## src/rtl/mult_pkg.sv

```systemverilog
// Shared types and default widths for the multiplier/accumulator result path.
// Read by acc_sat_add and product_accumulator.
package mult_pkg;

    localparam int OP_W       = 32;
    localparam int PROD_W_DEF = 2 * OP_W;
    localparam int ACC_W_DEF  = 72;
    localparam int CNT_W_DEF  = 8;

    typedef enum logic [1:0] {
        IDLE  = 2'd0,
        ACCUM = 2'd1,
        HOLD  = 2'd2
    } acc_state_t;

    typedef logic [PROD_W_DEF-1:0] prod_t;
    typedef logic [ACC_W_DEF-1:0]  acc_t;

endpackage : mult_pkg

```

## src/rtl/acc_sat_add.sv

```systemverilog
// Accumulator adder: ACC_W-bit sum of the running total and a product, with carry out.
// When PRODUCT_ACC_SATURATE_EN is defined, a carry clamps the sum to all-ones.
module acc_sat_add
    import mult_pkg::*;
#(
    parameter int ACC_W  = ACC_W_DEF,
    parameter int PROD_W = PROD_W_DEF
) (
    input  logic [ACC_W-1:0]  acc_in,
    input  logic [PROD_W-1:0] addend,
    output logic [ACC_W-1:0]  sum,
    output logic              carry
);

    logic [ACC_W:0] raw;

    always_comb begin
        raw   = {1'b0, acc_in} + (ACC_W+1)'(addend);
        carry = raw[ACC_W];
`ifdef PRODUCT_ACC_SATURATE_EN
        // Once clamped, any later add carries again, so the total stays pinned at all-ones.
        sum   = carry ? '1 : raw[ACC_W-1:0];
`else
        sum   = raw[ACC_W-1:0];
`endif
    end

endmodule : acc_sat_add

```

## src/rtl/product_accumulator.sv

```systemverilog
// Sums a last-terminated burst of multiplier products and presents the sum, term count and overflow.
// Optional PRODUCT_ACC_SATURATE_EN (inside acc_sat_add) clamps the sum instead of wrapping.
module product_accumulator
    import mult_pkg::*;
#(
    parameter int PROD_W = PROD_W_DEF,
    parameter int ACC_W  = ACC_W_DEF,
    parameter int CNT_W  = CNT_W_DEF
) (
    input  logic              clk,
    input  logic              rst_n,
    input  logic [PROD_W-1:0] prod_in,
    input  logic              prod_valid,
    input  logic              prod_last,
    output logic              prod_ready,
    input  logic              acc_clear,
    output logic [ACC_W-1:0]  res_out,
    output logic [CNT_W-1:0]  res_count,
    output logic              res_overflow,
    output logic              res_valid,
    input  logic              res_ready,
    output logic              busy
);

    localparam logic [CNT_W-1:0] CNT_MAX = '1;

    acc_state_t       state_q, state_d;
    logic [ACC_W-1:0] acc_q, acc_d;
    logic [CNT_W-1:0] count_q, count_d;
    logic             ovf_q, ovf_d;
    logic             ready_q, ready_d;

    logic             accept;
    logic             cnt_sat;
    logic [ACC_W-1:0] add_sum;
    logic             add_carry;

    // ready is held in a flop so it reads 0 during reset and has no path from res_ready.
    assign accept  = prod_valid & ready_q;
    assign cnt_sat = (count_q == CNT_MAX);

    acc_sat_add #(
        .ACC_W  (ACC_W),
        .PROD_W (PROD_W)
    ) u_add (
        .acc_in (acc_q),
        .addend (prod_in),
        .sum    (add_sum),
        .carry  (add_carry)
    );

    // NOTE: sequential state uses non-blocking assignments only; blocking here would race with readers.
    always_ff @(posedge clk or negedge rst_n) begin
        if (!rst_n) begin
            state_q <= IDLE;
            acc_q   <= '0;
            count_q <= '0;
            ovf_q   <= 1'b0;
            ready_q <= 1'b0;
        end else begin
            state_q <= state_d;
            acc_q   <= acc_d;
            count_q <= count_d;
            ovf_q   <= ovf_d;
            ready_q <= ready_d;
        end
    end

    // NOTE: every signal gets a default at the top of the block so no path infers a latch.
    always_comb begin
        state_d = state_q;
        if (acc_clear) begin
            state_d = IDLE;
        end else begin
            case (state_q)
                IDLE:    if (accept) state_d = prod_last ? HOLD : ACCUM;
                ACCUM:   if (accept && prod_last) state_d = HOLD;
                HOLD:    if (res_ready) state_d = IDLE;
                default: state_d = IDLE;
            endcase
        end
        ready_d = (state_d != HOLD);
    end

    always_comb begin
        acc_d   = acc_q;
        count_d = count_q;
        ovf_d   = ovf_q;
        if (acc_clear || (state_q == HOLD && res_ready)) begin
            acc_d   = '0;
            count_d = '0;
            ovf_d   = 1'b0;
        end else if (accept && state_q == IDLE) begin
            acc_d   = ACC_W'(prod_in);
            count_d = CNT_W'(1);
            ovf_d   = 1'b0;
        end else if (accept && state_q == ACCUM) begin
            // A term arriving at a saturated count cannot be represented, so it flags overflow.
            acc_d   = add_sum;
            count_d = cnt_sat ? count_q : count_q + CNT_W'(1);
            ovf_d   = ovf_q | add_carry | cnt_sat;
        end
    end

    always_comb begin
        prod_ready   = ready_q;
        res_valid    = (state_q == HOLD);
        busy         = (state_q != IDLE);
        res_out      = acc_q;
        res_count    = count_q;
        res_overflow = ovf_q;
    end

endmodule : product_accumulator

```

## config.mk

```make
export PLATFORM = ihp-sg13g2
export DESIGN_NAME = product_accumulator
export DESIGN_NICKNAME = d
export VERILOG_FILES = /design/src/rtl/mult_pkg.sv /design/src/rtl/acc_sat_add.sv /design/src/rtl/product_accumulator.sv
export SDC_FILE = /design/constraint.sdc
export NUM_CORES = 1
export LEC_CHECK = 0
export ABC_AREA = 1
export BUFFER_PORTS_ARGS = -buffer_cell sg13g2_buf_2
export CAP_MARGIN = 20
export CORE_MARGIN = 20
export CORE_UTILIZATION = 37
export CTS_CLUSTER_SIZE = 4
export DETAILED_ROUTE_END_ITERATION = 16
export PLACE_DENSITY_LB_ADDON = 0.3
export SYNTH_ARGS = -nofsm -noshare
export SYNTH_HDL_FRONTEND = slang
export SYNTH_SLANG_ARGS = --single-unit
```

## constraint.sdc

```tcl
create_clock -name clk -period 2.77 [get_ports clk]
set_clock_uncertainty 0.2 [all_clocks]
set_input_delay 0.4155 -clock clk [delete_from_list [all_inputs] [get_ports clk]]
set_output_delay 0.4155 -clock clk [all_outputs]
set_load 0.1 [all_outputs]
```

# Word-level counts from Yosys, hierarchy flattened
# Cells that the tools add are included.
# totals
register_bits	84
output_inout_bits	84
# classes
addsub	2
eq_ne	5
mux	16
bitwise	3
n_reduce_logical	9
# op_table
cell	n
$mux 72	3
$add 72x64->73	1
$mux 8	4
$mux 2	5
$add 8x1->8 const B	1
$eq 8x8->1 const B	1
$pmux 2 s3	1
$logic_and 1x1->1	4
$mux 1	3
$ne 3x1->1 const B	1
$reduce_bool 3->1	1
$eq 2x1->1 const B	1
$eq 2x2->1 const B	1
$logic_not 2->1	1
$ne 2x2->1 const B	1
$or 1x1->1	2
$reduce_and 2->1	1
$reduce_bool 2->1	1
$and 1x1->1	1
$logic_or 1x1->1	1

# Logic depth before layout (Yosys ltp)
# Gate-level depths: netlist of run 1.
# logic_depth
ltp_word	6
mapped_depth	40
ltp_nobuf	40

# By module
# From an unflattened synthesis of run 1, not the netlist that was laid out.
# unflattened
hier_cells	1218
area_unflattened_um2	13685.9
# modules_own_cells
mod	instances	cells_per_inst	area_per_inst_um2	seq_area_each_um2
product_accumulator	1	467	7235.8	4115.1
acc_sat_add	1	751	6450.2	0.0

# Worst setup path after synthesis of run 1
# OpenSTA, ideal clock, no wires.
# synth_timing
path_type	reg-to-reg
startpoint	register acc_q[0], in the netlist res_out[0]
endpoint	register ovf_q, in the netlist res_overflow
arrival_ns	2.856
required_time_ns	2.451
path_slack_ns	-0.405
stages_incl_launch_ff	39
path_buffers	0
path_cell_list	dfrbpq_1 -> nand2_2 -> o21ai_1 -> nand2_2 -> nand3_1 -> nand3_1 -> nand3_1 -> nand3_1 -> nand2_2 -> nand3_1 -> nand2_2 -> nand3_1 -> nand2_2 -> nand2_2 -> nand2_2 -> nand2_2 -> nand2_2 -> nand2_2 -> [3 not listed] -> nand2_2 -> nand2_2 -> nand2b_2 -> nand2_2 -> nand2_2 -> nand2_2 -> nand2_2 -> nand2_2 -> nand2_2 -> nand2_2 -> nand2_2 -> nand2_2 -> nand3_1 -> nor2_2 -> nand2_2 -> nand2_2 -> nand2_2 -> nand2_2
# synth_via
elab_chain_cells	6
# synth_lines
element	line	text
from (decl)	product_accumulator.sv:28	logic [ACC_W-1:0] acc_q, acc_d;
from (signal assigned)	product_accumulator.sv:56	acc_q <= '0;
from (signal assigned)	product_accumulator.sv:62	acc_q <= acc_d;
$add 72x64->73	acc_sat_add.sv:18	raw = {1'b0, acc_in} + (ACC_W+1)'(addend);
$or 1x1->1 (2 in a row)	product_accumulator.sv:101	ovf_d = ovf_q | add_carry | cnt_sat;
$mux 1	product_accumulator.sv:97	end else if (accept && state_q == ACCUM) begin
$mux 1	product_accumulator.sv:93	end else if (accept && state_q == IDLE) begin
$mux 1	product_accumulator.sv:89	if (acc_clear || (state_q == HOLD && res_ready)) begin
to (signal assigned)	product_accumulator.sv:64	ovf_q <= ovf_d;
to (decl)	product_accumulator.sv:30	logic ovf_q, ovf_d;
# No other way between the ends. The select of a mux whose other input is x is not followed.
# A chain may end at the register's enable or synchronous reset.

# Worst setup path in the final report of run 1
# layout_timing
startpoint	register acc_q[1], in the netlist res_out[1]
endpoint	register acc_q[8], in the netlist res_out[8]
# layout_via
elab_chain_cells	4
# layout_lines
element	line
$add 72x64->73	acc_sat_add.sv:18
$mux 72	product_accumulator.sv:97
$mux 72	product_accumulator.sv:93
$mux 72	product_accumulator.sv:89
# No other way between the ends. The select of a mux whose other input is x is not followed.

==> flow_summary.ini, run 1 <==
[outcome]
status = complete, but fails checks
violations = fanout limit, setup timing

[route]
first_pass_iters = 4
routedWlPerCell_um = 21.4
dr_wl_metal3_mm = 16.6
routed_wirelength_mm = 36.3
drt-metal2-wl_mm = 18.2
post_drt_via_cell_ratio = 5.44
dr_wl_metal4_mm = 1.50
vias = 9201
drc_errors = 0
ant_nets = 0
drt_first_iter_violations = 384
topRoutingLayerUsed = Metal5

[critical_path]
crit_path_end_kind = register
cp_max_fo = 4
cp.arrival_ns = 3.16
critical_path_required_ns = 2.75
path_class = register to register
cp_common_cell = buf_1
max_stage_delay_ns = 0.20
cp_slowest_cell = dfrbpq_2
cp-start-kind = register

[placed_design]
place_ws_ns = -0.511
hpwlAfterDp_mm = 29.0
postPlaceCellArea_um2 = 16300
gp_congestion = 0.538
portBuffers = 153

[synthesis]
synth_seq_area_share_pct = 29.9
synth_xor_area_share_pct = 1.48
yosysUniqueCellTypes = 28
synthTopCellsByArea = dfrbpq_1, nand2_1, nor2_1, o21ai_1, a21oi_1
synth-compound-area-share_pct = 18.5
muxShareOfSynthArea_pct = 0
ys_warn_count = 1
yosys.area_share.simple_pct = 41.1
syn_nets = 1318
netlist_area_um2 = 13800
yosysTopAreaCellShare_pct = 29.9
synth_area_leader_cell = dfrbpq_1
syn_inst = 1248
synth_comb_area_leader = simple AND/OR/NAND/NOR gates
postSynthAreaPerCell_um2 = 11.0
synth.ff_latch_count = 84

[pwr]
p_per_area_nw_per_um2 = 240
p_total_mw = 4.32
p_leak_nw = 1220
ir_worst_vdd_uv = 7910

[global_routing]
grt_overflow = 0
grt_first_pass_wirelength_mm = 57.6
grt_pass1_vias = 9358
grt_max_degree = 17
grt_usage_pct = 8.93
antenna_found_initial = 0

[floorplanning]
die_area_um2 = 54200
num_tap_cells = 0
die_h_um = 233
rows = 50
initial_core_util_pct = 37.8
fp.dieW_um = 233
coreArea_um2 = 36400
io_pins = 154

[layout]
final_nets = 1752
diodes = 0
fin_util_pct = 49.6
drive_gt1_share_pct = 18.6
fin_area_um2 = 18000
fillers = 2335
syn_to_final_growth_pct = 31.1

[sta]
timing.final.ws_setup_ns = -0.408
fanout_violations = 1
hold_viol_final = 0
report.final.slew_viol_count = 0
setup_viol = 30
tightest_slew_ns = 0.318
slew_headroom_pct = 87.3
finalCriticalPeriod_ns = 3.18
rsz0062_at_grt = true
fmax_mhz = 315
hold_slack_ns = 0.0552
fin_crit_sh_pct = 115

[clock_network]
hold_buffers = 0
htree_levels = 4
cts_inserted_buffers = 17
clk_latency_ns = 0.30
clockRootBuffer = buf_8
clkSinkCount = 84
cts_tree = done
clk_pin_slew_worst_paths_ns = 0.03
cts_buffer_depth = 2

[job]
cap_violations = 0

[worst_hold_path]
hp-class = input pin to register
==> worst max-delay path: cells and delay by family (launching register included) <==
family | cells | cell delay (ns)
AOI/OAI and AO/OA | 2 | 0.21
and+or+nand+nor | 11 | 0.81
DFF | 1 | 0.20
buffers and inverters | 24 | 1.60
==> metal layers <==
metal,vias up,global-route usage [%]
Metal1,4954,-
Metal3,220,14.7
Metal5,-,0
Metal2,4021,21.4
Metal4,6,0.370
==> Yosys cell counts <==
cell type,number
and3_1,31
buf_8,6
nor2b_1,36
nor2_2,4
nand2_2,60
a22oi_1,2
nand3b_1,3
nor4_1,1
a21oi_2,1
o21ai_1,132
nand3_1,74
inv_1,165
nor3_1,19
nand2_1,240
nor2_1,177
xnor2_1,12
xor2_1,2
buf_1,21
nand4_1,3
and2_1,9
nand2b_2,2
inv_2,5
nor2b_2,1
dfrbpq_1,84
a21o_1,13
a21oi_1,127
inv_4,1
nand2b_1,17
==> per-stage QoR <==
| step | instances | setup TNS [ns] |
|---|---|---|
| after floorplan | 1248 | -1.85 |
| after global placement | 1567 | -8.24 |
| after detailed placement | 1567 | -10.20 |
| after CTS | 1715 | -2.92 |
| after global routing | 1692 | -15.71 |
| final | 1692 | -5.04 |
==> sequential cells by signal (all words and copies together), names as in the netlist <==
name,flops
prod_ready,1
res_count,8
res_out,72
res_overflow,1
state_q,2
==> what timing repair did <==
action                     4_1_cts  5_1_grt
pin swaps                       11       24
gates resized for setup          7       37
setup endpoints to repair       21       43
setup buffers                  120       18
hold endpoints to repair         0        0
==> layout by cell type, fill, tap and decap left out, drive strengths merged <==
cell type and instances:
and2 9, inv 183, nor2b 37, nor2 181, buf 459, dfrbpq 84, nor4 1, a21o 13
o21ai 132, a21oi 128, nand3 74, nor3 19, xor2 2, nand2b 19, nand3b 3, nand4 3
a22oi 2, nand2 300, and3 31, xnor2 12
==> logic make-up after synthesis <==
family,count (synthesis)
buffers and inverters,198
AO/OA/AOI/OAI,275
AND/OR/NAND/NOR,677
flip-flops,84
XOR/XNOR,14
==> area by class of cell <==
| class | instances | area, um2 | area share [%] |
|---|---|---|---|
| Clock buffer | 17 | 749 | 4.16 |
| Clock inverter | 12 | 65.3 | 0.362 |
| Inverter | 171 | 947 | 5.25 |
| Multi-Input combinational cell | 966 | 8580 | 47.6 |
| Sequential cell | 84 | 4120 | 22.9 |
| Timing Repair Buffer | 442 | 3570 | 19.8 |
==> report_power, final <==
part	switching, mW	internal, mW
clock	0.442	0.878
sequential	0.0507	1.75
combinational	0.829	0.368
total	1.32	3.00
==> final timing paths <==
kind                                     startpoint                       end  slack [ns]  depth (start not counted)
min in group asynchronous                     rst_n   res_out[67]$_DFFE_PN0P_        0.12                          1
min                                       acc_clear      state_q[0]$_DFF_PN0_        0.06                          2
max reg2reg                  res_out[1]$_DFFE_PN0P_    res_out[8]$_DFFE_PN0P_       -0.41                         37
max in group asynchronous                     rst_n   res_out[28]$_DFFE_PN0P_        1.64                          4
max                          res_out[1]$_DFFE_PN0P_    res_out[8]$_DFFE_PN0P_       -0.41                         37
min reg2reg                res_count[4]$_DFFE_PN0P_  res_count[4]$_DFFE_PN0P_        0.10                          2
(Power assumes the default switching activity.)
==> run 2: changes to the inputs <==
- ABC_AREA: 1 -> unset
- CORE_MARGIN: 20 -> 25
- PLACE_DENSITY_LB_ADDON: 0.3 -> unset
==> flow_summary.ini, run 2 <==
[clock_network]
cts_buffer_depth = 2
clockRootBuffer = buf_8
cts_inserted_buffers = 17
clk_latency_ns = 0.30
hold_buffers = 0
htree_levels = 4
cts_tree = done
clk_pin_slew_worst_paths_ns = 0.03
clkSinkCount = 84

[synthesis]
synth_area_leader_cell = dfrbpq_1
ys_warn_count = 1
synth_comb_area_leader = simple AND/OR/NAND/NOR gates
yosysMostFrequentCell = nor2_1
yosysUniqueCellTypes = 35
yosys.area_share.simple_pct = 31.9
synth.ff_latch_count = 84
yosysTopAreaCellShare_pct = 22.9
syn_nets = 1611
muxShareOfSynthArea_pct = 4.14
synth-compound-area-share_pct = 26.9
postSynthAreaPerCell_um2 = 11.7
synthFlopType = dfrbpq_1
syn_inst = 1541
synthTopCellsByArea = dfrbpq_1, a21oi_1, o21ai_1, nor2_1, buf_1
synth_seq_area_share_pct = 22.9
synth_xor_area_share_pct = 3.88
synthTopCellsByCount = nor2_1, a21oi_1, o21ai_1
netlist_area_um2 = 18000

[sta]
hold_viol_final = 0
finalCriticalPeriod_ns = 2.57
fin_crit_sh_pct = 92.6
tightest_slew_ns = 0.392
fanout_violations = 1
fmax_mhz = 390
setup_viol = 0
slew_headroom_pct = 84.4
report.final.slew_viol_count = 0
setup_tns_ns = 0

[floorplanning]
coreArea_um2 = 47400
die_h_um = 270
die_area_um2 = 73100
io_pins = 154
rows = 57
num_tap_cells = 0
initial_core_util_pct = 37.9
fp.dieW_um = 270

[route]
drc_errors = 0
first_pass_iters = 5
drt_first_iter_violations = 708
routedWlPerCell_um = 27.0
topRoutingLayerUsed = Metal4
dr_wl_metal3_mm = 21.9
drt-metal2-wl_mm = 24.4
ant_nets = 0
vias = 11700
post_drt_via_cell_ratio = 6.52
routed_wirelength_mm = 48.5
dr_wl_metal4_mm = 2.15

[layout]
syn_to_final_growth_pct = 14.6
largest_reg_flops = 72
final_common_cell = buf_1
diodes = 0
drive_gt1_share_pct = 11.1
final_nets = 1853
mostFrequentLayoutCells = buf_1, nor2_1, buf_2

[placed_design]
portBuffers = 153
gp_congestion = 0.520
hpwlAfterDp_mm = 39.2

[pwr]
p_switching_mw = 1.49
power_frac_seq_pct = 39.8
p_total_mw = 4.58
ir_worst_vdd_uv = 10300
p_int_mw = 3.09
pwr-share-clk_pct = 29.4
swShare_pct = 32.5
comb_power_share_pct = 30.8
p_per_area_nw_per_um2 = 223
p_leak_nw = 1750

[critical_path]
path_class = register to register
cp_max_fo = 7
crit_chain = xor2_1 > nand4_1 > a21oi_2 > a21o_1 > o21ai_1 > nand3b_1 > buf_2 > a21o_2 > and3_1 > o21ai_1 > buf_2 > and3_1 > nor4_2 > nand3_1 > or2_1 > a221oi_1
crit_path_end_kind = register
cp-start-kind = register
worst_r2r_path_depth = 16
cp.arrival_ns = 2.52
cp_slowest_cell = dfrbpq_1
max_stage_delay_ns = 0.26
r2r_end = res_overflow$_DFFE_PN0P_
r2r_slack_ns = 0.20
r2r_start = res_out[13]$_DFFE_PN0P_
critical_path_required_ns = 2.72

[global_routing]
grt_pass1_vias = 11200
grt_usage_pct = 8.57
grt_max_degree = 17
antenna_found_initial = 0
grt_overflow = 0
grt_first_pass_wirelength_mm = 74.5

[worst_hold_path]
hp-class = register to register
hold-path-endpoint = state_q[0]$_DFF_PN0_
min_from = state_q[1]$_DFF_PN0_
whs_path_depth = 1

[job]
cap_violations = 0

[outcome]
violations = fanout limit
status = complete, but fails checks
==> run 2: power by group through the flow <==
stage | Clock [mW] | Sequential (mW) | Combinational, mW
3_3_place_gp | 0 | 1.84 | 1.37
2_1_floorplan | 0 | 2.06 | 0.803
6_report | 1.35 | 1.83 | 1.41
3_5_place_dp | 0 | 1.84 | 1.39
5_1_grt | 1.42 | 1.84 | 1.54
4_1_cts | 1.38 | 1.82 | 1.40
==> run 2: through the flow <==
step                      cell area, um2  worst slack, ns  instances  hold WS, ns  util [%]
after global placement             19600          -0.0927       1754       0.0616      41.5
after detailed placement           19600           -0.130       1754       0.0673      41.5
after global routing               20600          -0.0111       1793       0.0825      43.4
after CTS                          20500           0.0614       1783       0.0678      43.2
final                              20600            0.205       1793       0.0757      43.4
after floorplan                    18000           0.0192       1541       0.0526         -
==> run 2: cells by family (layout without fill, tap and decap cells) <==
group,count (synthesis),count (layout)
AND/OR/NAND/NOR,643,643
AO/OA/AOI/OAI,474,474
buffers and inverters,251,503
flip-flops,84,84
XOR/XNOR,48,48
multiplexers,41,41
==> run 2: worst max path at each step <==
stage,start,end,cells past startpoint
finish,res_out[13]$_DFFE_PN0P_,res_overflow$_DFFE_PN0P_,16
global route,res_out[12]$_DFFE_PN0P_,res_out[57]$_DFFE_PN0P_,16
detailed placement,prod_in[15],res_out[67]$_DFFE_PN0P_,17
CTS,res_out[11]$_DFFE_PN0P_,res_out[67]$_DFFE_PN0P_,16
global placement,prod_in[15],res_overflow$_DFFE_PN0P_,17
floorplan,res_out[2]$_DFFE_PN0P_,res_out[34]$_DFFE_PN0P_,16
==> run 2: worst max-delay path, delay by kind of cell, from the launching register on <==
family,cells,cell delay (ns)
flops,1,0.26
xor+xnor,1,0.16
compound gates,6,0.67
buf+inv,2,0.20
simple gates,7,0.93
==> run 2: area by class of cell <==
cell class                      count  area, um2
Sequential cell                    84       4120
Fill cell                        3074      26800
Clock buffer                       17        749
Multi-Input combinational cell   1206      12000
Inverter                           70        381
Clock inverter                     12       65.3
Timing Repair Buffer              404       3230
==> run 2: per-layer routing <==
metal,track usage [%],up-vias
Metal5,0,-
Metal4,0.201,0
Metal3,13.8,317
Metal2,21.0,5442
Metal1,-,5930
==> run 2: repair_timing <==
| item | CTS | global route |
|---|---|---|
| resized for setup | 0 | 9 |
| setup buffers | 0 | 10 |
| setup endpoints to repair | 0 | 25 |
| endpoints found under the hold margin | 0 | 0 |
==> run 3: changes to the inputs <==
- ABC_AREA: unset -> 1
- CAP_MARGIN: 20 -> 30
- GPL_TIMING_DRIVEN: unset -> 0
==> flow_summary.ini, run 3 (synthesis gave the netlist of run 1 again) <==
[outcome]
status = complete, but fails checks
violations = fanout limit, setup timing

[job]
cap_violations = 0

[critical_path]
cp_max_fo = 3
cp-start-kind = register
cp_common_cell = nand2_2
cp_slowest_cell = dfrbpq_2
critical_path_required_ns = 2.75
max_stage_delay_ns = 0.19
crit_path_end_kind = register
path_class = register to register
cp.arrival_ns = 3.21

[global_routing]
antenna_found_initial = 0
grt_usage_pct = 10.3
grt_overflow = 0
grt_pass1_vias = 10300
grt_first_pass_wirelength_mm = 68.9
grt_max_degree = 17

[layout]
largest_reg_flops = 72
fin_cells = 1738
final_nets = 1795
ff_latch_area_um2 = 4120
diodes = 0
fin_util_pct = 51.5
syn_to_final_growth_pct = 35.8
drive_gt1_share_pct = 19.9
fin_area_um2 = 18700
final_common_cell = buf_1
multi_input_area_um2 = 8640
mostFrequentLayoutCells = buf_1, nand2_1, inv_1, buf_2, nor2_1
fillers = 2237

[sta]
rsz0062_at_grt = true
finalCriticalPeriod_ns = 3.23
setup_tns_ns = -11.36
report.final.slew_viol_count = 0
setup_viol = 37
hold_viol_final = 0
fanout_violations = 1
slew_headroom_pct = 86.6
fin_crit_sh_pct = 117
timing.final.ws_setup_ns = -0.463
fmax_mhz = 309
tightest_slew_ns = 0.337

[route]
dr_wl_metal4_mm = 3.17
vias = 9967
drt_first_iter_violations = 679
first_pass_iters = 5
routedWlPerCell_um = 25.4
routed_wirelength_mm = 44.1
dr_wl_metal3_mm = 18.8
post_drt_via_cell_ratio = 5.73
drc_errors = 0
ant_nets = 0
drt-metal2-wl_mm = 22.2

[clock_network]
cts_inserted_buffers = 17
htree_levels = 4
cts_buffer_depth = 2
clk_latency_ns = 0.30
clk_pin_slew_worst_paths_ns = 0.03
cts_tree = done
hold_buffers = 0
clockRootBuffer = buf_8
clkSinkCount = 84

[placed_design]
gp_congestion = 0.529
dp.cells = 1441
hpwlAfterDp_mm = 32.6
portBuffers = 153
postPlaceCellArea_um2 = 15500

[floorplanning]
die_h_um = 243
num_tap_cells = 0
coreArea_um2 = 36300
fp.dieW_um = 243
die_area_um2 = 59000
initial_core_util_pct = 37.9
rows = 50
io_pins = 154

[pwr]
p_leak_nw = 1200
ir_worst_vdd_uv = 7060
p_per_area_nw_per_um2 = 238

[worst_hold_path]
hp-class = input pin to register
-- run 3: changes by cell type in the layout (fill, tap and decap cells not counted), moves of 51 or more --
| cell | change |
|---|---|
| and2_1 | -51 |
| inv_1 | +95 |
| nand2_2 | +97 |
| buf_1 | +52 |
| nand2_1 | +123 |
| a22oi_1 | -53 |
| a21o_1 | -58 |
-- run 3: layout make-up --
| type | count | area share (%) |
|---|---|---|
| repair buffers | 458 | 20.6 |
| plain buffers | 27 | 1.57 |
| inverters | 171 | 5.06 |
| flip-flops and latches | 84 | 22.1 |
| clock buffers | 20 | 4.13 |
| clock inverters | 12 | 0.350 |
| multi-input cells | 966 | 46.2 |
-- run 3: power breakdown --
group / total (mW) / internal (mW) / switching, mW
logic: 1.31 / 0.413 / 0.895
clock network: 1.33 / 0.890 / 0.441
registers: 1.81 / 1.75 / 0.0526
-- run 3: routing by layer --
metal | track usage [%] | vias to the layer above | part of all wire, %
Metal1 | - | 5053 | -
Metal2 | 25.4 | 4490 | 50
Metal3 | 15.4 | 422 | 43
Metal4 | 1.60 | 2 | 7.2
Metal5 | 0 | - | 0.039
-- run 3: per-stage QoR --
| stage | worst slack [ns] | total power, mW | hold WS, ns |
|---|---|---|---|
| CTS | -0.333 | 4.44 | 0.0336 |
| finish | -0.463 | 4.45 | 0.0611 |
| global placement | -0.716 | 2.92 | 0.0871 |
| global route | -0.717 | 4.63 | 0.0379 |
| floorplan | -0.247 | 2.63 | 0.117 |
| detailed placement | -0.845 | 2.96 | 0.0882 |
-- run 3: timing repair --
| action | 4_1_cts | 5_1_grt |
|---|---|---|
| gates resized for setup | 20 | 67 |
| setup endpoints to repair | 29 | 50 |
| pin swaps | 30 | 30 |
| setup buffers | 406 | 32 |
-- run 3: worst paths after layout --
| path | start | endpoint | slack [ns] | cells after the start |
|---|---|---|---|---|
| min reg2reg | res_count[4]$_DFFE_PN0P_ | res_count[4]$_DFFE_PN0P_ | 0.10 | 2 |
| min | acc_clear | state_q[1]$_DFF_PN0_ | 0.06 | 2 |
| min in group asynchronous | rst_n | res_out[6]$_DFFE_PN0P_ | 0.48 | 2 |
| max in group asynchronous | rst_n | prod_ready$_DFF_PN0_ | 1.24 | 4 |
| max reg2reg | res_out[1]$_DFFE_PN0P_ | res_overflow$_DFFE_PN0P_ | -0.46 | 39 |
| max | res_out[1]$_DFFE_PN0P_ | res_overflow$_DFFE_PN0P_ | -0.46 | 39 |
-- run 3: worst max-delay path: cells and delay by family, from the launching register on --
kind	cells	cell delay (ns)
flops	1	0.19
buf+inv	1	0.11
simple gates	37	2.48
compound gates	1	0.12
